$ cat src/rtl/cuckoo_t2_stage_if.sv
// Handshake/lookup bundle between the table-1 insert stage and the table-2 stage.
// master = table-1 side (drives keys, accepts evictions); slave = table-2 stage.
interface cuckoo_t2_stage_if #(
  parameter int KEY_W  = 32,
  parameter int KICK_W = 4
);
  // Valid/ready: a transfer happens on a rising edge where valid and ready are both
  // high; once raised, valid and its payload hold steady until that edge.
  logic              in_valid;
  logic [KEY_W-1:0]  in_key;
  logic [KICK_W-1:0] in_kick;
  logic              in_ready;

  logic              ev_valid;
  logic [KEY_W-1:0]  ev_key;
  logic [KICK_W-1:0] ev_kick;
  logic              ev_ready;

  logic              ins_done;
  logic              fail_o;
  logic [KEY_W-1:0]  drop_key;

  logic              lk_valid;
  logic [KEY_W-1:0]  lk_key;
  logic              lk_hit;

  modport master (
    output in_valid, in_key, in_kick, ev_ready, lk_valid, lk_key,
    input  in_ready, ev_valid, ev_key, ev_kick, ins_done, fail_o, drop_key, lk_hit
  );

  modport slave (
    input  in_valid, in_key, in_kick, ev_ready, lk_valid, lk_key,
    output in_ready, ev_valid, ev_key, ev_kick, ins_done, fail_o, drop_key, lk_hit
  );
endinterface

$ cat src/rtl/cuckoo_t2_stage.sv
// Table-2 stage of the cuckoo insert path: places evicted keys at h2, displaces residents.
// Optional macro CUCKOO_T2_OCC_EN adds the occ filled-slot counter output.
module cuckoo_t2_stage #(
  parameter int KEY_W     = 32,
  parameter int IDX_W     = 4,
  parameter int KICK_W    = 4,
  parameter int MAX_KICKS = 8
) (
  input  logic                 clk,
  input  logic                 rst_n,
  cuckoo_t2_stage_if.slave     bus,
  output logic [1:0]           dbg_state
`ifdef CUCKOO_T2_OCC_EN
  ,output logic [IDX_W:0]      occ
`endif
);

  localparam int SLOTS = 1 << IDX_W;

  typedef enum logic [1:0] {
    S_IDLE  = 2'd0,
    S_PROBE = 2'd1,
    S_EVICT = 2'd2
  } state_e;

  function automatic logic [IDX_W-1:0] hash2(input logic [KEY_W-1:0] k);
    return k[IDX_W-1:0] ^ k[2*IDX_W-1:IDX_W];
  endfunction

  state_e            state_q, state_d;
  logic [KEY_W-1:0]  key_q, key_d;
  logic [KICK_W-1:0] kick_q, kick_d;
  logic              in_ready_q, in_ready_d;
  logic              ev_valid_q, ev_valid_d;
  logic [KEY_W-1:0]  ev_key_q, ev_key_d;
  logic [KICK_W-1:0] ev_kick_q, ev_kick_d;
  logic              ins_done_q, ins_done_d;
  logic              fail_q, fail_d;
  logic [KEY_W-1:0]  drop_key_q, drop_key_d;
  logic              lk_hit_q, lk_hit_d;
  logic [SLOTS-1:0]  filled_q, filled_d;
  logic [KEY_W-1:0]  slot_key_q [SLOTS];
  logic [IDX_W:0]    occ_q, occ_d;

  logic              wr_en;
  logic [IDX_W-1:0]  probe_idx;
  logic [IDX_W-1:0]  lk_idx;
  logic [KICK_W:0]   kick_inc;
  logic              can_kick;
  logic              same_key;

  // One extra bit on the increment keeps an all-ones kick from wrapping to zero.
  assign kick_inc  = {1'b0, kick_q} + (KICK_W+1)'(1);
  assign can_kick  = int'(kick_inc) < MAX_KICKS;
  assign probe_idx = hash2(key_q);
  assign lk_idx    = hash2(bus.lk_key);
  assign same_key  = slot_key_q[probe_idx] == key_q;

  always_comb begin
    state_d    = state_q;
    key_d      = key_q;
    kick_d     = kick_q;
    in_ready_d = in_ready_q;
    ev_valid_d = ev_valid_q;
    ev_key_d   = ev_key_q;
    ev_kick_d  = ev_kick_q;
    ins_done_d = 1'b0;
    fail_d     = 1'b0;
    drop_key_d = drop_key_q;
    filled_d   = filled_q;
    wr_en      = 1'b0;
    occ_d      = occ_q;

    unique case (state_q)
      S_IDLE: begin
        if (bus.in_valid) begin
          key_d      = bus.in_key;
          kick_d     = bus.in_kick;
          in_ready_d = 1'b0;
          state_d    = S_PROBE;
        end
      end
      S_PROBE: begin
        if (!filled_q[probe_idx]) begin
          wr_en               = 1'b1;
          filled_d[probe_idx] = 1'b1;
          ins_done_d          = 1'b1;
          in_ready_d          = 1'b1;
          state_d             = S_IDLE;
          if (occ_q < (IDX_W+1)'(SLOTS)) occ_d = occ_q + (IDX_W+1)'(1);
        end else if (same_key) begin
          ins_done_d = 1'b1;
          in_ready_d = 1'b1;
          state_d    = S_IDLE;
        end else if (can_kick) begin
          wr_en      = 1'b1;
          ev_valid_d = 1'b1;
          ev_key_d   = slot_key_q[probe_idx];
          ev_kick_d  = kick_inc[KICK_W-1:0];
          state_d    = S_EVICT;
        end else begin
          fail_d     = 1'b1;
          drop_key_d = key_q;
          in_ready_d = 1'b1;
          state_d    = S_IDLE;
        end
      end
      S_EVICT: begin
        if (bus.ev_ready) begin
          ev_valid_d = 1'b0;
          in_ready_d = 1'b1;
          state_d    = S_IDLE;
        end
      end
      default: begin
        ev_valid_d = 1'b0;
        in_ready_d = 1'b1;
        state_d    = S_IDLE;
      end
    endcase
  end

  // Lookup reads the table before this cycle's write lands.
  assign lk_hit_d = bus.lk_valid && filled_q[lk_idx] && (slot_key_q[lk_idx] == bus.lk_key);

  always_ff @(posedge clk or negedge rst_n) begin
    if (!rst_n) begin
      state_q    <= S_IDLE;
      key_q      <= '0;
      kick_q     <= '0;
      in_ready_q <= 1'b1;
      ev_valid_q <= 1'b0;
      ev_key_q   <= '0;
      ev_kick_q  <= '0;
      ins_done_q <= 1'b0;
      fail_q     <= 1'b0;
      drop_key_q <= '0;
      lk_hit_q   <= 1'b0;
      filled_q   <= '0;
      occ_q      <= '0;
      for (int i = 0; i < SLOTS; i++) slot_key_q[i] <= '0;
    end else begin
      state_q    <= state_d;
      key_q      <= key_d;
      kick_q     <= kick_d;
      in_ready_q <= in_ready_d;
      ev_valid_q <= ev_valid_d;
      ev_key_q   <= ev_key_d;
      ev_kick_q  <= ev_kick_d;
      ins_done_q <= ins_done_d;
      fail_q     <= fail_d;
      drop_key_q <= drop_key_d;
      lk_hit_q   <= lk_hit_d;
      filled_q   <= filled_d;
      occ_q      <= occ_d;
      if (wr_en) slot_key_q[probe_idx] <= key_q;
    end
  end

  assign bus.in_ready = in_ready_q;
  assign bus.ev_valid = ev_valid_q;
  assign bus.ev_key   = ev_key_q;
  assign bus.ev_kick  = ev_kick_q;
  assign bus.ins_done = ins_done_q;
  assign bus.fail_o   = fail_q;
  assign bus.drop_key = drop_key_q;
  assign bus.lk_hit   = lk_hit_q;
  assign dbg_state    = state_q;

`ifdef CUCKOO_T2_OCC_EN
  assign occ = occ_q;
`else
  logic unused_occ;
  assign unused_occ = ^occ_q;
`endif

endmodule
$ cat src/flat_wrapper.sv
// flat-port wrapper written by rule: the top's interface ports become plain ports
module cuckoo_t2_stage_flat 
#(
  parameter int KEY_W     = 32,
  parameter int IDX_W     = 4,
  parameter int KICK_W    = 4,
  parameter int MAX_KICKS = 8
)
  (clk, rst_n, dbg_state, bus_in_valid, bus_in_key, bus_in_kick, bus_ev_ready, bus_lk_valid, bus_lk_key, bus_in_ready, bus_ev_valid, bus_ev_key, bus_ev_kick, bus_ins_done, bus_fail_o, bus_drop_key, bus_lk_hit);
  cuckoo_t2_stage_if #(.KEY_W(KEY_W), .KICK_W(KICK_W)) bus_i ();
  input  logic clk;
  input  logic rst_n;
  output logic [1:0] dbg_state;
  input wire logic [$bits(bus_i.in_valid)-1:0] bus_in_valid;
  input wire logic [$bits(bus_i.in_key)-1:0] bus_in_key;
  input wire logic [$bits(bus_i.in_kick)-1:0] bus_in_kick;
  input wire logic [$bits(bus_i.ev_ready)-1:0] bus_ev_ready;
  input wire logic [$bits(bus_i.lk_valid)-1:0] bus_lk_valid;
  input wire logic [$bits(bus_i.lk_key)-1:0] bus_lk_key;
  output wire logic [$bits(bus_i.in_ready)-1:0] bus_in_ready;
  output wire logic [$bits(bus_i.ev_valid)-1:0] bus_ev_valid;
  output wire logic [$bits(bus_i.ev_key)-1:0] bus_ev_key;
  output wire logic [$bits(bus_i.ev_kick)-1:0] bus_ev_kick;
  output wire logic [$bits(bus_i.ins_done)-1:0] bus_ins_done;
  output wire logic [$bits(bus_i.fail_o)-1:0] bus_fail_o;
  output wire logic [$bits(bus_i.drop_key)-1:0] bus_drop_key;
  output wire logic [$bits(bus_i.lk_hit)-1:0] bus_lk_hit;
  assign bus_i.in_valid = bus_in_valid;
  assign bus_i.in_key = bus_in_key;
  assign bus_i.in_kick = bus_in_kick;
  assign bus_i.ev_ready = bus_ev_ready;
  assign bus_i.lk_valid = bus_lk_valid;
  assign bus_i.lk_key = bus_lk_key;
  assign bus_in_ready = bus_i.in_ready;
  assign bus_ev_valid = bus_i.ev_valid;
  assign bus_ev_key = bus_i.ev_key;
  assign bus_ev_kick = bus_i.ev_kick;
  assign bus_ins_done = bus_i.ins_done;
  assign bus_fail_o = bus_i.fail_o;
  assign bus_drop_key = bus_i.drop_key;
  assign bus_lk_hit = bus_i.lk_hit;
  cuckoo_t2_stage #(.KEY_W(KEY_W), .IDX_W(IDX_W), .KICK_W(KICK_W), .MAX_KICKS(MAX_KICKS)) u_core (.clk(clk), .rst_n(rst_n), .bus(bus_i), .dbg_state(dbg_state));
endmodule
$ cat config.mk
export PLATFORM = ihp-sg13g2
export DESIGN_NAME = cuckoo_t2_stage_flat
export DESIGN_NICKNAME = d
export VERILOG_FILES = /design/src/rtl/cuckoo_t2_stage_if.sv /design/src/rtl/cuckoo_t2_stage.sv /design/src/flat_wrapper.sv
export SDC_FILE = /design/constraint.sdc
export NUM_CORES = 1
export LEC_CHECK = 0
export BUFFER_PORTS_ARGS = -buffer_cell sg13g2_buf_2
export CAP_MARGIN = 40
export CORE_MARGIN = 20
export CORE_UTILIZATION = 25
export DETAILED_ROUTE_END_ITERATION = 16
export PLACE_DENSITY = 0.48
export SYNTH_ARGS = -nofsm -noshare
export SYNTH_HDL_FRONTEND = slang
export SYNTH_SLANG_ARGS = --single-unit
export TNS_END_PERCENT = 100
$ cat constraint.sdc
create_clock -name clk -period 2.6 [get_ports clk]
set_input_delay 0.26 -clock clk [delete_from_list [all_inputs] [get_ports clk]]
set_output_delay 0.26 -clock clk [all_outputs]
set_load 0.02 [all_outputs]
$ cat ihp-sg13g2_excerpts/config.mk
# Some lines of ihp-sg13g2/config.mk
# The design's config.mk overrides what is set with ?=.
export DONT_USE_CELLS += \
sg13g2_lgcp_1 \
sg13g2_sighold \
sg13g2_slgcp_1 \
sg13g2_dfrbp_2
export IO_PLACER_V ?= Metal2
export IO_PLACER_H ?= Metal3
export CORE_MARGIN ?= 17.5
export PLACE_DENSITY ?= 0.65
export MIN_ROUTING_LAYER    ?= Metal2
export MAX_ROUTING_LAYER    ?= Metal5
$ cat ihp-sg13g2_excerpts/tech.lef
# Some lines of ihp-sg13g2/lef/sg13g2_tech.lef
LAYER Metal1
  TYPE ROUTING ;
  DIRECTION HORIZONTAL ;
  PITCH 0.42 ;
  WIDTH 0.16 ;
END Metal1
LAYER Metal2
  TYPE ROUTING ;
  DIRECTION VERTICAL ;
  PITCH 0.48 ;
  WIDTH 0.20 ;
END Metal2
LAYER Metal3
  TYPE ROUTING ;
  DIRECTION HORIZONTAL ;
  PITCH 0.42 ;
  WIDTH 0.20 ;
END Metal3
LAYER Metal4
  TYPE ROUTING ;
  DIRECTION VERTICAL ;
  PITCH 0.48 ;
  WIDTH 0.20 ;
END Metal4
LAYER Metal5
  TYPE ROUTING ;
  DIRECTION HORIZONTAL ;
  PITCH 0.42 ;
  WIDTH 0.20 ;
END Metal5
# Some lines of ihp-sg13g2/lef/sg13g2_stdcell.lef
SITE CoreSite
  CLASS CORE ;
  SIZE 0.48 BY 3.78 ;
END CoreSite
$ cat ihp-sg13g2_excerpts/setRC.tcl
# Some lines of ihp-sg13g2/setRC.tcl
# kohm/um and pF/um, for estimates until the routed wires are extracted.
set_layer_rc -layer Metal2 -resistance 2.53519E-03 -capacitance 1.69121E-04
set_layer_rc -layer Metal3 -resistance 1.54329E-03 -capacitance 1.82832E-04
set_layer_rc -layer Metal4 -resistance 6.31424E-04 -capacitance 1.66454E-04
set_layer_rc -layer Metal5 -resistance 6.84051E-04 -capacitance 8.57431E-05
set_wire_rc -signal -resistance 2.07259E-03 -capacitance 1.73072E-04
set_wire_rc -clock -resistance 2.48603E-03 -capacitance 1.44812E-04
$ cat ihp-sg13g2_excerpts/cells.lib
/* Excerpt of the cell library that the flow read, with its values unchanged. Cells: for some kinds
   of gate, the type with the most instances after synthesis of run 1. Some cells of the worst setup
   path after layout of run 1 are included. Some of that path's arcs have their delay table, in
   full. Where several tables fit an arc's edges, the slowest sets its delay; tables that set no
   delay on this path are left out. The other tables are samples, cut to their first index points.
   Other cells, attributes and tables are omitted. */
/* ihp-sg13g2/lib/sg13g2_stdcell_typ_1p20V_25C.lib */
library (sg13g2_stdcell_typ_1p20V_25C) {
  delay_model : table_lookup;
  capacitive_load_unit (1,pf);
  leakage_power_unit : "1pW";
  time_unit : "1ns";
  voltage_unit : "1V";
  nom_temperature : 25;
  nom_voltage : 1.2;
  operating_conditions (sg13g2_stdcell_typ_1p20V_25C) {
    process : 1;
    temperature : 25;
    voltage : 1.2;
  }
  lu_table_template (TIMING_DELAY_7x7ds1) {
    variable_1 : input_net_transition;
    variable_2 : total_output_net_capacitance;
  }
  power_lut_template (passive_POWER_7x1ds1) {
    variable_1 : input_transition_time;
  }
  cell (sg13g2_a22oi_1) {
    area : 10.8486;
    cell_leakage_power : 138.865;
    pin (Y) {
      direction : "output";
      function : "!((A1*A2)+(B1*B2))";
    }
    pin (A1) {
      direction : "input";
      capacitance : 0.00310361;
    }
    pin (A2) {
      direction : "input";
      capacitance : 0.00309569;
    }
    pin (B1) {
      direction : "input";
      capacitance : 0.00303787;
    }
    pin (B2) {
      direction : "input";
      capacitance : 0.00301539;
    }
  }
  cell (sg13g2_buf_1) {
    area : 7.2576;
    cell_leakage_power : 110.317;
    pin (X) {
      direction : "output";
      function : "A";
    }
    pin (A) {
      direction : "input";
      capacitance : 0.00226339;
    }
  }
  cell (sg13g2_dfrbpq_1) {
    area : 48.9888;
    cell_leakage_power : 510.516;
    pin (Q) {
      direction : "output";
      function : "IQ";
    }
    pin (CLK) {
      direction : "input";
      capacitance : 0.00276968;
      internal_power () {
        rise_power (passive_POWER_7x1ds1) {
          index_1 ("0.0186, 0.0966, 0.174");
          values ( \
            "0.0110468, 0.0106605, 0.0106869" \
          );
        }
      }
    }
    pin (D) {
      direction : "input";
      capacitance : 0.00141962;
    }
    pin (RESET_B) {
      direction : "input";
      capacitance : 0.00508666;
    }
    ff (IQ,IQN) {
      clear : "RESET_B'";
      clocked_on : "CLK";
      next_state : "D";
    }
  }
  cell (sg13g2_mux2_1) {
    area : 18.144;
    cell_leakage_power : 246.339;
    pin (X) {
      direction : "output";
      function : "(!S*A0)+(S*A1)";
      timing () {
        related_pin : "S";
        timing_sense : negative_unate;
        timing_type : combinational;
        when : "(A0 * !A1)";
        cell_rise (TIMING_DELAY_7x7ds1) {
          index_1 ("0.0186, 0.0966, 0.174, 0.3294, 0.6408, 1.263, 2.5074");
          index_2 ("0.001, 0.0234, 0.039, 0.0648, 0.108, 0.18, 0.3");
          values ( \
            "0.115562, 0.184804, 0.228487, 0.300162, 0.420002, 0.619189, 0.950864", \
            "0.148863, 0.218209, 0.261906, 0.333675, 0.453421, 0.652689, 0.984593", \
            "0.169573, 0.238893, 0.282511, 0.354227, 0.473924, 0.673092, 1.00505", \
            "0.198968, 0.268352, 0.312032, 0.383808, 0.503451, 0.702602, 1.03451", \
            "0.239616, 0.309238, 0.352924, 0.424786, 0.544443, 0.743686, 1.07545", \
            "0.291374, 0.361519, 0.405289, 0.477068, 0.596893, 0.796155, 1.12786", \
            "0.354329, 0.426147, 0.46997, 0.541779, 0.661602, 0.861093, 1.19323" \
          );
        }
      }
    }
    pin (A0) {
      direction : "input";
      capacitance : 0.00278055;
    }
    pin (A1) {
      direction : "input";
      capacitance : 0.00288461;
    }
    pin (S) {
      direction : "input";
      capacitance : 0.00505031;
    }
  }
  cell (sg13g2_nand2_1) {
    area : 7.2576;
    cell_leakage_power : 81.2456;
    pin (Y) {
      direction : "output";
      function : "!(A*B)";
    }
    pin (A) {
      direction : "input";
      capacitance : 0.00288593;
    }
    pin (B) {
      direction : "input";
      capacitance : 0.00297812;
    }
  }
  cell (sg13g2_nand2b_2) {
    area : 14.5152;
    pin (Y) {
      direction : "output";
      function : "!(!A_N*B)";
      timing () {
        related_pin : "A_N";
        timing_sense : positive_unate;
        timing_type : combinational;
        cell_rise (TIMING_DELAY_7x7ds1) {
          index_1 ("0.0186, 0.0966, 0.174, 0.3294, 0.6408, 1.263, 2.5074");
          index_2 ("0.001, 0.0468, 0.078, 0.1296, 0.216, 0.36, 0.6");
          values ( \
            "0.0679004, 0.13623, 0.179769, 0.251552, 0.371601, 0.570745, 0.902864", \
            "0.107314, 0.176272, 0.219833, 0.291523, 0.411156, 0.610886, 0.943022", \
            "0.133942, 0.204032, 0.247426, 0.319054, 0.438709, 0.63826, 0.970171", \
            "0.172589, 0.24539, 0.288625, 0.359612, 0.479198, 0.677945, 1.0105", \
            "0.227716, 0.306691, 0.349367, 0.420226, 0.53914, 0.737793, 1.06937", \
            "0.300297, 0.393859, 0.437776, 0.508459, 0.626295, 0.824276, 1.15468", \
            "0.395982, 0.512954, 0.56183, 0.633135, 0.750151, 0.946037, 1.2761" \
          );
        }
      }
    }
    pin (A_N) {
      direction : "input";
      capacitance : 0.00219968;
    }
    pin (B) {
      direction : "input";
      capacitance : 0.00561566;
    }
  }
  cell (sg13g2_xor2_1) {
    area : 14.5152;
    pin (X) {
      direction : "output";
      function : "(A^B)";
      timing () {
        related_pin : "A";
        timing_sense : positive_unate;
        timing_type : combinational;
        when : "!B";
        cell_rise (TIMING_DELAY_7x7ds1) {
          index_1 ("0.0186, 0.0966, 0.174, 0.3294, 0.6408, 1.263, 2.5074");
          index_2 ("0.001, 0.0234, 0.039, 0.0648, 0.108, 0.18, 0.3");
          values ( \
            "0.0718354, 0.20564, 0.296091, 0.445045, 0.694123, 1.10901, 1.8009", \
            "0.108702, 0.241829, 0.332504, 0.481608, 0.731002, 1.14627, 1.83807", \
            "0.133612, 0.266107, 0.356604, 0.505868, 0.755481, 1.17018, 1.86198", \
            "0.170334, 0.302101, 0.392365, 0.541445, 0.790967, 1.2063, 1.8977", \
            "0.222817, 0.356297, 0.446345, 0.594935, 0.844276, 1.25952, 1.95092", \
            "0.293503, 0.432867, 0.521934, 0.669898, 0.91868, 1.33356, 2.0253", \
            "0.387629, 0.541088, 0.629822, 0.776436, 1.02483, 1.43892, 2.13028" \
          );
        }
      }
    }
    pin (A) {
      direction : "input";
      capacitance : 0.00574527;
    }
    pin (B) {
      direction : "input";
      capacitance : 0.00513561;
    }
  }
}
* Yosys cells after proc, flatten, opt, wreduce, memory -nomap -nowiden *
Cells that the tools add are included.

cells by class
  muxes and demuxes = 43
  $mul = 0
  bitwise gates (word level) = 9
  div/mod/pow operators = 0
  order comparisons = 7
  add/sub/neg operators = 1
  shift-type cells = 0
  equal/unequal tests = 10
  reduce and logical (&&, ||, !) cells = 12

operators with widths
  kind                                                                          count
  512-bit bitwise mux                                                           1
  32-bit binary-select mux with 4-bit select                                    2
  32-bit two-way mux                                                            5
  32-bit demux with 4-bit select                                                1
  32-bit equality test                                                          2
  1-bit two-way mux                                                             23
  16-bit OR                                                                     1
  5-bit >= comparator, second input constant                                    2
  4-bit by 5-bit less-than comparator with 1-bit output, second input constant  2
  2-bit two-way mux                                                             5
  4-bit inverter with 5-bit output                                              2
  1-bit binary-select mux with 4-bit select                                     2
  4-bit AND reduction                                                           2
  4-bit XOR                                                                     2
  2-bit != test, second input constant                                          3
  1-bit case mux with 3 select lines                                            2
  2-bit case mux with 3 select lines                                            1
  2-bit AND reduction                                                           3
  4-bit by 1-bit adder with 5-bit output, second input constant                 1
  5-bit by 1-bit less-than comparator with 1-bit output, second input constant  1
  5-bit by 4-bit less-than comparator with 1-bit output, second input constant  1
  5-bit AND reduction                                                           1
  1-bit demux with 4-bit select                                                 1
  4-bit by 1-bit >= comparator with 1-bit output, second input constant         1
  8 further kinds                                                               15

storage, ports and cells
  latch bits = 0
  input bits = 73
  bits in read-only memories = 0
  memories kept = 0
  bits in writable memories = 0
  logic and storage cells = 110
  output and inout bits = 75
  register bits = 639

* Depth between registers and ports, before layout *
Gate-level depths: netlist of run 1.

  depth after elaboration = 9
  gate-level depth with buffers = 19

* Worst setup path after synthesis of run 1 *
No wires, ideal clock.

  path kind = register -> register
  start point = register u_core.key_q[4]
  end point = register u_core.slot_key_q[131] (netlist bit)
  period minus slack after synthesis = 2359 ps
  buffers on the path = 7
  slack = 241 ps
  cell stages (with the launch flop) = 18
  setup time = 122 ps
  arrival time = 2236 ps
  data required time = 2478 ps
  path through = dfrbpq_1 > buf_16 > xor2_1 > buf_8 > buf_16 > mux4_1 > mux4_1 > xor2_1 > nor2_1 > and4_1 > and3_2 > o21ai_1 > buf_2 > buf_8 > o21ai_1 > buf_8 > buf_16 > mux2_1

on the way
  word-level cells in the longest chain between the ends = 9

RTL lines
  element                                                 RTL line                                       RTL
  start, declared                                         cuckoo_t2_stage.sv:31                          logic [KEY_W-1:0] key_q, key_d;
  start signal, assigned                                  cuckoo_t2_stage.sv:144                         key_q <= key_d;
  4-bit XOR                                               cuckoo_t2_stage.sv:27                          return k[IDX_W-1:0] ^ k[2*IDX_W-1:IDX_W];
  4-bit inverter with 5-bit output (not written as such)  cuckoo_t2_stage.sv:57, cuckoo_t2_stage.sv:156
  32-bit binary-select mux with 4-bit select              cuckoo_t2_stage.sv:57                          assign same_key = slot_key_q[probe_idx] == key_q;
  32-bit two-way mux (not written as such) (2 in a row)   cuckoo_t2_stage.sv:57
  32-bit equality test                                    cuckoo_t2_stage.sv:57
  1-bit two-way mux                                       cuckoo_t2_stage.sv:91                          end else if (same_key) begin
  1-bit two-way mux                                       cuckoo_t2_stage.sv:84                          if (!filled_q[probe_idx]) begin
  1-bit two-way mux                                       cuckoo_t2_stage.sv:74                          unique case (state_q)
  end signal, assigned by index                           cuckoo_t2_stage.sv:156                         if (wr_en) slot_key_q[probe_idx] <= key_q;
  end, declared                                           cuckoo_t2_stage.sv:42                          logic [KEY_W-1:0] slot_key_q [SLOTS];

Parallel ways exist; a longest one is shown, timed or not. The select of a mux whose other input is x is not followed.
A chain may end at the register's enable or synchronous reset.

* Worst setup path in the final report of run 1 *
  start point = register u_core.key_q[0]
  end point = register u_core.slot_key_q[214] (netlist bit)

Same word-level chain as after synthesis.

* The excerpt's cells in the synthesized netlist of run 1 *
instances and area
  cell type                      count  area of all instances (um^2)
  mux2_1                         643    11666.6
  dfrbpq_1                       639    31303.8
  buf_1                          110    798.3
  nand2_1                        50     362.9
  a22oi_1                        43     466.5
  xor2_1                         30     435.5
  types not in the excerpt (28)  687    17597.9
  all cells                      2202   62631.5

* Worst setup path after layout of run 1, arc by arc *
Loads are pin plus wire capacitance. Wire resistance can move a delay away from a plain table lookup.

launch
  path kind = register -> register
  launch clock arrival = 0.3467 ns

arc by arc
  cell type  timing arc  edge in and out  input wire delay (ns)  input transition (ns)  fanout  output load (pF)  arc delay (ns)  output arrival (ns)
  dfrbpq_1   CLK -> Q    rise -> rise     0.0000                 0.0257                 3       0.0136            0.1965          0.5432
  xor2_1     A -> X      rise -> rise     0.0001                 0.0639                 2       0.0153            0.1782          0.7214
  buf_8      A -> X      rise -> rise     0.0002                 0.1501                 3       0.0332            0.1236          0.8453
  buf_8      A -> X      rise -> rise     0.0000                 0.0349                 3       0.0749            0.0899          0.9352
  buf_16     A -> X      rise -> rise     0.0066                 0.0512                 6       0.0786            0.0865          1.0284
  buf_16     A -> X      rise -> rise     0.0024                 0.0337                 3       0.0473            0.0723          1.1031
  mux4_1     S0 -> X     rise -> rise     0.0006                 0.0258                 1       0.0095            0.1544          1.2581
  a22oi_1    B2 -> Y     rise -> fall     0.0001                 0.0581                 2       0.0112            0.0941          1.3523
  buf_1      A -> X      fall -> fall     0.0001                 0.0897                 2       0.0079            0.0999          1.4523
  and3_1     C -> X      fall -> fall     0.0001                 0.0351                 1       0.0110            0.1036          1.5559
  nor4_2     A -> Y      fall -> rise     0.0002                 0.0474                 1       0.0207            0.2390          1.7951
  buf_2      A -> X      rise -> rise     0.0006                 0.2270                 1       0.0070            0.1394          1.9351
  nand4_1    B -> Y      rise -> fall     0.0001                 0.0352                 1       0.0049            0.1077          2.0429
  buf_4      A -> X      fall -> fall     0.0000                 0.1054                 1       0.0197            0.1158          2.1587
  nor4_2     C -> Y      fall -> rise     0.0005                 0.0319                 2       0.0149            0.1792          2.3384
  buf_1      A -> X      rise -> rise     0.0003                 0.1840                 1       0.0042            0.1152          2.4538
  buf_1      A -> X      rise -> rise     0.0000                 0.0331                 1       0.0034            0.0630          2.5169
  buf_2      A -> X      rise -> rise     0.0000                 0.0244                 2       0.0215            0.0899          2.6069
  nand2b_2   A_N -> Y    rise -> rise     0.0006                 0.0535                 2       0.0165            0.1087          2.7162
  a21oi_2    A2 -> Y     rise -> fall     0.0002                 0.0525                 2       0.0202            0.0953          2.8117
  buf_8      A -> X      fall -> fall     0.0004                 0.0932                 5       0.0706            0.1215          2.9336
  buf_16     A -> X      fall -> fall     0.0046                 0.0438                 7       0.0874            0.0881          3.0263
  buf_4      A -> X      fall -> fall     0.0074                 0.0348                 1       0.0137            0.0789          3.1126
  mux2_1     S -> X      fall -> rise     0.0003                 0.0256                 1       0.0022            0.1224          3.2353

end of the path
  arrival time = 3.2353 ns
  data required time = 2.8383 ns
  slack = -0.3970 ns

==> impl_metrics.ini, run 1 <==
[place]
pre_cts_ws_ps = -738
io_buffers = 147
place_congestion = 0.502
dp_hpwl_um = 130000
place_area_mm2 = 0.0687
place_inst = 2779

[sta]
rsz0062_at_grt = true
fmax_mhz = 334
slew_headroom_pct = 82.2
skew_ps = 18.1
maxSlewViolCount = 0
min_period_over_period_pct = 115
drv_fanout = 1
layout_min_cycle_time_ps = 3000
worst_pin_slew_ps = 445
setup_viol = 586
timing.hold.ws_ps = 78.6
worst_slack_ps = -397
hold_viol = 0

[die]
rows = 131
start_util_pct = 25.3
die_h_um = 541
core-area_mm2 = 0.248
die_w_um = 541
ios = 148
dieArea_mm2 = 0.292
n_tap_cell = 0

[yosys]
synth.yosys.seq_area_share_pct = 50.0
synthFlopType = dfrbpq_1
yosys.area.top_type = dfrbpq_1
ys_warn_count = 1
yosysMostFrequentCell = mux2_1
synth.distinct_cells = 34
synth.area.top_cells = dfrbpq_1 (50%), mux2_1 (19%), mux4_1 (19%), buf_16 (2.7%), buf_8 (1.8%)
synth.net_count = 2275
synth.avg_cell_area_um2 = 28.4
syn_area_mm2 = 0.0626
synth-seq-cells = 639
netlist_instances = 2202
synthTopCellsByCount = mux2_1 (643), dfrbpq_1 (639), mux4_1 (305), buf_1 (110), nand2_1 (50)
yosys.area.top_type_share_pct = 50.0

[route]
metal2Wirelength_um = 85100
wl_per_cell_um = 56.4
wl_um = 169000
drt_iter0_drc = 1060
vias = 22300
drt_pass1_iterations = 5
wl_metal4_um = 2780
drc = 0
postRouteAntennaNets = 0
wl_metal3_um = 81500
via_per_inst = 7.43

[finish]
num-nets-final = 3075
drive_above_1_share_pct = 22.4
area_growth_pct = 21.9
final_area_mm2 = 0.0764
instances_no_fill = 3002
fin_util_pct = 30.8

[clock_network]
clk_latency_ps = 360
cts_max_level = 4
clock-sinks = 639
cts-root-buf = buf_16
cts_tree = done
cts.clk_slew.worst_paths_ps = 30
cts_inserted_buffers = 97
max-clock-path-buffers = 3

[global_route]
grtUsageTotal_pct = 7.35
antenna_found_initial = 2
grt_overflow = 0
grt_max_degree = 17
grt_first_pass_wirelength_um = 236000
grt_pass1_vias = 24600

[setup_path]
critPathCapture = u_core.slot_key_q[214]$_DFFE_PN0P_
crit_fanout = 7
worst_setup_path_start_kind = flop
cp-end-kind = flop
r2r_start = u_core.key_q[0]$_DFFE_PN0P_
reg2reg_depth = 23
critPathArrivalTime_ps = 3240
startpoint = u_core.key_q[0]$_DFFE_PN0P_
path_class = reg2reg
required_ps = 2840
r2r_slack_ps = -400
worstReg2RegEnd = u_core.slot_key_q[214]$_DFFE_PN0P_

[status]
outcome = complete, but fails checks
violations = fanout limit, setup timing

[job]
drv_cap = 0

[power]
power_density_mw_per_mm2 = 767
p_leak_nw = 11400
irDropWorstVdd_mv = 8.48

[min_path]
holdCritPathClass = in2reg
whs_path_depth = 3
==> layer usage <==
layer / global-route usage (%) / vias up / part of all wire, %
Metal1: - / 10800 / -
Metal2: 16.8 / 11100 / 50
Metal3: 12.8 / 348 / 48
Metal4: 0.102 / 2 / 1.6
Metal5: 0 / - / 0.010
==> area by class of cell <==
cell class	instances	area (µm²)
Clock buffer	97	4400
Inverter	29	158
Fill cell	15400	171000
Antenna cell	1	5.44
Sequential cell	639	31300
Clock inverter	1	5.44
Timing Repair Buffer	952	13500
Multi-Input combinational cell	1283	27000
==> stage by stage <==
step,setup TNS [ps],total power [mW]
floorplan,0,37.8
global placement,-361070,47.7
detailed placement,-372490,47.8
CTS,-175990,58.3
global route,-301200,61.3
finish,-190400,58.5
==> what timing repair did <==
item | in CTS | in global routing
setup endpoints to repair | 586 | 586
gates cloned | 0 | 0
gates resized for setup | 142 | 57
setup buffers | 95 | 29
hold buffers | 8 | 0
pin swaps | 45 | 35
endpoints found under the hold margin | 8 | 0
==> critical path, cell delays in order (launching register included) <==
cell      delay, ps
dfrbpq_1        200
xor2_1          180
buf_8           120
buf_8            90
buf_16           90
buf_16           70
mux4_1          150
a22oi_1          90
buf_1           100
and3_1          100
nor4_2          240
buf_2           140
nand4_1         110
buf_4           120
nor4_2          180
buf_1           120
buf_1            60
buf_2            90
nand2b_2        110
a21oi_2         100
buf_8           120
buf_16           90
buf_4            80
mux2_1          120
==> logic make-up after synthesis <==
family	after synthesis	synth area share (%)
mux	948	37.2
flops	639	50.0
buf+inv	280	7.11
simple gates	163	2.39
compound gates	106	1.81
xor+xnor	66	1.53
==> sequential cells by signal (all words and copies together), names as in the netlist <==
signal,flops
u_core.bus.ins_done,1
u_core.kick_q,4
u_core.slot_key_q,512
u_core.bus.ev_kick,4
u_core.bus.in_ready,1
u_core.bus.fail_o,1
u_core.bus.ev_key,32
u_core.dbg_state,2
u_core.key_q,32
u_core.filled_q,16
u_core.bus.drop_key,32
u_core.bus.lk_hit,1
u_core.bus.ev_valid,1
==> cells in the final DEF (no fill, tap or decap), drive strengths merged, types with 4 or more instances in the layout <==
| cell | instances |
|---|---|
| a21oi | 15 |
| mux4 | 305 |
| xor2 | 30 |
| nand4 | 12 |
| dfrbpq | 639 |
| nor3 | 14 |
| buf | 1041 |
| nor2 | 34 |
| xnor2 | 36 |
| o21ai | 25 |
| nand2 | 50 |
| a21o | 21 |
| dlygate4sd3 | 8 |
| and3 | 10 |
| nand2b | 4 |
| nand3 | 12 |
| a22oi | 43 |
| nor4 | 13 |
| mux2 | 643 |
| inv | 30 |
==> worst min-delay path by stage <==
stage	to	start
floorplan	u_core.filled_q[12]$_DFFE_PN0P_	u_core.filled_q[12]$_DFFE_PN0P_
global placement	u_core.bus.ev_kick[3]$_DFFE_PN0P_	u_core.bus.ev_kick[3]$_DFFE_PN0P_
detailed placement	u_core.bus.ev_kick[3]$_DFFE_PN0P_	u_core.bus.ev_kick[3]$_DFFE_PN0P_
CTS	u_core.key_q[26]$_DFFE_PN0P_	bus_in_key[26]
global route	u_core.kick_q[0]$_DFFE_PN0P_	bus_in_kick[0]
finish	u_core.kick_q[0]$_DFFE_PN0P_	bus_in_kick[0]
==> power breakdown <==
part / switching [mW] / total (mW) / internal, mW
registers: 2.53 / 22.1 / 19.6
logic: 11.7 / 27.9 / 16.2
clock network: 3.08 / 8.51 / 5.42
(Power assumes the default switching activity.)
==> inputs of run 2 (changes only) <==
--- a/config.mk
+++ b/config.mk
@@ -7,10 +7,12 @@
 export LEC_CHECK = 0
 export BUFFER_PORTS_ARGS = -buffer_cell sg13g2_buf_2
 export CAP_MARGIN = 40
+export CELL_PAD_IN_SITES_DETAIL_PLACEMENT = 2
+export CELL_PAD_IN_SITES_GLOBAL_PLACEMENT = 2
 export CORE_MARGIN = 20
 export CORE_UTILIZATION = 25
 export DETAILED_ROUTE_END_ITERATION = 16
-export PLACE_DENSITY = 0.48
+export PLACE_DENSITY = 0.56
 export SYNTH_ARGS = -nofsm -noshare
 export SYNTH_HDL_FRONTEND = slang
 export SYNTH_SLANG_ARGS = --single-unit
==> impl_metrics.ini, run 2 (synthesis gave the netlist of run 1 again) <==
[finish]
drive_above_1_share_pct = 23.2
n_fill_cell = 15700
antennaDiodeCount = 0
fin_util_pct = 31.5
multiInputGateArea_mm2 = 0.0270
instances_no_fill = 3005
final_area_mm2 = 0.0780
area_growth_pct = 24.5
regMostFlops = u_core.slot_key_q
regArea_mm2 = 0.0313
final_common_cell = mux2_1
final_cell_mix = mux2_1 (643), dfrbpq_1 (633), buf_1 (360)
num-nets-final = 3063
largest_register_ffs = 512

[die]
rows = 131
n_tap_cell = 0
dieArea_mm2 = 0.292
die_h_um = 541
ios = 148
die_w_um = 541
start_util_pct = 25.3
core-area_mm2 = 0.248

[power]
irDropWorstVdd_mv = 35.9
pwr-share-clk_pct = 16.0
power_density_mw_per_mm2 = 777
comb_power_share_pct = 47.4
p_seq_share_pct = 36.7
p_switching_mw = 18.0
p_leak_nw = 11300
power_mw = 60.6
p_sw_share_pct = 29.8
p_int_mw = 42.5

[clock_network]
clock-sinks = 639
cts_tree = done
cts-root-buf = buf_16
max-clock-path-buffers = 3
cts_inserted_buffers = 98
cts.clk_slew.worst_paths_ps = 30
cts_max_level = 4
clk_latency_ps = 370

[place]
pre_cts_ws_ps = -1130
io_buffers = 147
dp_hpwl_um = 139000
place_congestion = 0.497
place_area_mm2 = 0.0687
place_inst = 2769

[job]
drv_cap = 0

[setup_path]
worst_setup_path_start_kind = flop
critPathArrivalTime_ps = 3280
cp-end-kind = flop
required_ps = 2830
crit_fanout = 7
path_class = reg2reg

[sta]
timing.hold.ws_ps = 103
min_period_over_period_pct = 117
maxSlewViolCount = 0
slew_headroom_pct = 77.7
worst_pin_slew_ps = 559
setup_viol = 585
hold_viol = 0
drv_fanout = 1
layout_min_cycle_time_ps = 3050
skew_ps = 17.9
fin_tns_setup_ps = -208360
fmax_mhz = 328
worst_slack_ps = -450
rsz0062_at_grt = true

[route]
drt_iter0_drc = 1127
drc = 0
drt_pass1_iterations = 5
via_per_inst = 7.52
wl_um = 180000
postRouteAntennaNets = 0
wl_per_cell_um = 59.9
vias = 22600

[min_path]
holdCritPathClass = in2reg

[status]
violations = fanout limit, setup timing
outcome = complete, but fails checks

[global_route]
grt_max_degree = 17
grt_pass1_vias = 25400
grtUsageTotal_pct = 7.79
antenna_found_initial = 2
grt_overflow = 0
grt_first_pass_wirelength_um = 250000
[run 2: layout make-up]
class	instances	share of cell area, %
Inverter	29	0.202
Multi-Input combinational cell	1283	34.6
Timing Repair Buffer	939	18.4
Sequential cell	639	40.2
Clock buffer	115	6.66
[run 2: metal layers]
layer	track usage [%]	wire, µm	vias up
Metal1	-	-	10800
Metal2	18.1	92600	11500
Metal3	13.3	84500	281
Metal4	0.242	2850	3
Metal5	0	49	-
[run 2: timing repair]
action,in CTS,in global routing
setup endpoints to repair,585,593
hold buffers,23,6
pin swaps,40,29
setup buffers,78,34
gates resized for setup,175,80
hold endpoints to repair,23,6
[run 2: worst max-delay path, stage by stage, from the launching register on]
cell      delay [ps]
dfrbpq_2         200
xor2_1           170
buf_2            140
buf_16            90
buf_16            70
buf_16            70
buf_1             90
mux4_1           230
a22oi_1          150
nand2_2          100
xor2_1           150
nor4_2           230
buf_8            130
and3_2           150
o21ai_1           90
buf_4            100
buf_4             90
o21ai_1          170
buf_2            150
buf_16            90
buf_16            80
mux2_1           160
[run 2: power by group through the flow]
stage	sequential, mW	combinational (mW)	clock (mW)
floorplan	21.3	16.5	0
global placement	22.1	26.2	0
detailed placement	22.3	26.5	0
CTS	22.2	28.3	9.73
global route	22.6	30.5	10.1
finish	22.2	28.7	9.68
[run 2: final timing paths]
path                                                         from                                  to  slack, ps  cells past startpoint
worst min-delay path                               bus_in_key[29]        u_core.key_q[29]$_DFFE_PN0P_        100                      2
worst min register to register  u_core.bus.ev_kick[3]$_DFFE_PN0P_   u_core.bus.ev_kick[3]$_DFFE_PN0P_        270                      1
worst max register to register        u_core.key_q[4]$_DFFE_PN0P_  u_core.slot_key_q[160]$_DFFE_PN0P_       -450                     21
worst max-delay path                  u_core.key_q[4]$_DFFE_PN0P_  u_core.slot_key_q[160]$_DFFE_PN0P_       -450                     21
min in group asynchronous                                   rst_n  u_core.bus.drop_key[4]$_DFFE_PN0P_        330                      1
max in group asynchronous                                   rst_n  u_core.bus.drop_key[2]$_DFFE_PN0P_       1320                      5
==> inputs of run 3 (changes only) <==
--- a/config.mk
+++ b/config.mk
@@ -13,6 +13,7 @@
 export CORE_UTILIZATION = 25
 export DETAILED_ROUTE_END_ITERATION = 16
 export PLACE_DENSITY = 0.56
+export RECOVER_POWER = 25
 export SYNTH_ARGS = -nofsm -noshare
 export SYNTH_HDL_FRONTEND = slang
 export SYNTH_SLANG_ARGS = --single-unit
==> impl_metrics.ini, run 3 (synthesis gave the netlist of run 1 again) <==
[sta]
drv_fanout = 1
layout_min_cycle_time_ps = 3050
min_period_over_period_pct = 117
rsz0062_at_grt = true
setup_viol = 585
fmax_mhz = 328
skew_ps = 17.9
maxSlewViolCount = 0
worst_slack_ps = -446
timing.hold.ws_ps = 104
slew_headroom_pct = 77.9
worst_pin_slew_ps = 554
hold_viol = 0

[status]
outcome = complete, but fails checks
violations = fanout limit, setup timing

[setup_path]
r2r_slack_ps = -450
startpoint = u_core.key_q[4]$_DFFE_PN0P_
reg2reg_depth = 21
r2r_start = u_core.key_q[4]$_DFFE_PN0P_
required_ps = 2830
worstReg2RegEnd = u_core.slot_key_q[350]$_DFFE_PN0P_
worst_setup_path_start_kind = flop
crit_fanout = 7
path_class = reg2reg
cp-end-kind = flop
critPathArrivalTime_ps = 3280

[place]
pre_cts_ws_ps = -1130
io_buffers = 147
place_congestion = 0.497
dp_hpwl_um = 139000
place_inst = 2769

[power]
p_leak_nw = 11300
power_mw = 60.6
irDropWorstVdd_mv = 36.3
power_density_mw_per_mm2 = 777

[finish]
num-nets-final = 3063
final_cell_mix = mux2_1 (643), dfrbpq_1 (633), buf_1 (378)
drive_above_1_share_pct = 22.6
regMostFlops = u_core.slot_key_q
area_growth_pct = 24.4
largest_register_ffs = 512
instances_no_fill = 3005
antennaDiodeCount = 0
final_common_cell = mux2_1

[clock_network]
cts.clk_slew.worst_paths_ps = 30
cts_tree = done
clock-sinks = 639
max-clock-path-buffers = 3
cts_inserted_buffers = 98
cts-root-buf = buf_16
cts_max_level = 4
clk_latency_ps = 370

[route]
drc = 0
wl_um = 180000
drt_pass1_iterations = 5
metal2Wirelength_um = 92600
drt_iter0_drc = 1115
wl_per_cell_um = 59.9
wl_metal3_um = 84600
postRouteAntennaNets = 0
wl_metal4_um = 2920
via_per_inst = 7.52
vias = 22600

[global_route]
grt_max_degree = 17
grt_overflow = 0
grt_pass1_vias = 25400
antenna_found_initial = 2
grt_first_pass_wirelength_um = 250000
grtUsageTotal_pct = 7.79

[min_path]
whs_path_depth = 2
min_to = u_core.key_q[29]$_DFFE_PN0P_
hp-start = bus_in_key[29]
holdCritPathClass = in2reg

[job]
drv_cap = 0

[die]
rows = 131
dieArea_mm2 = 0.292
n_tap_cell = 0
die_w_um = 541
core-area_mm2 = 0.248
start_util_pct = 25.3
die_h_um = 541
ios = 148
-- run 3: report_power, final --
part	internal (mW)	switching [mW]	total, mW
Combinational	16.5	12.1	28.7
Sequential	19.6	2.61	22.2
Clock	6.38	3.28	9.68
-- run 3: how the worst max path moves through the flow --
stage | endpoint | slack (ps) | cells past startpoint
global placement | u_core.bus.ev_key[31]$_DFFE_PN0P_ | -1140 | 16
detailed placement | u_core.bus.ev_kick[0]$_DFFE_PN0P_ | -1130 | 16
CTS | u_core.slot_key_q[239]$_DFFE_PN0P_ | -410 | 19
floorplan | u_core.slot_key_q[131]$_DFFE_PN0P_ | 240 | 17
global route | u_core.slot_key_q[190]$_DFFE_PN0P_ | -600 | 20
finish | u_core.slot_key_q[350]$_DFFE_PN0P_ | -450 | 21
-- run 3: critical path, stage by stage, from the launching register on --
cell      delay [ps]
dfrbpq_2         190
xor2_1           170
buf_2            140
buf_16            90
buf_16            70
buf_16            70
buf_1             90
mux4_1           230
a22oi_1          150
nand2_2          100
xor2_1           150
nor4_2           230
buf_8            130
and3_2           160
o21ai_1           90
buf_4            100
buf_4             80
o21ai_1          140
buf_4            170
buf_16           100
buf_16            80
mux2_1           160
-- run 3: area by class of cell --
cell class	count	area (µm²)
sequential	639	31300
multi-input combinational	1283	27000
clock buffer	115	5190
inverter	29	158
timing repair buffer	939	14300
fill	15700	170000
-- run 3: metal layers --
metal	share of wire, %	vias to the layer above	GRT usage [%]
Metal1	-	10800	-
Metal2	51	11500	18.1
Metal3	47	286	13.3
Metal4	1.6	0	0.242
Metal5	0	-	0
-- run 3: metrics by stage --
step | instance area, µm² | util (%) | TNS [ps]
2_1_floorplan | 62600 | - | 0
3_3_place_gp | 68700 | 27.7 | -500940
3_5_place_dp | 68700 | 27.7 | -498570
4_1_cts | 76900 | 31.0 | -177960
5_1_grt | 77900 | 31.5 | -296390
6_report | 77900 | 31.5 | -206330
-- run 3: what timing repair did --
item,in CTS,in global routing
pin swaps,40,29
hold endpoints to repair,23,6
gates resized for setup,175,80
setup buffers,78,34
setup endpoints to repair,585,593
gates cloned,0,0
hold buffers,23,6
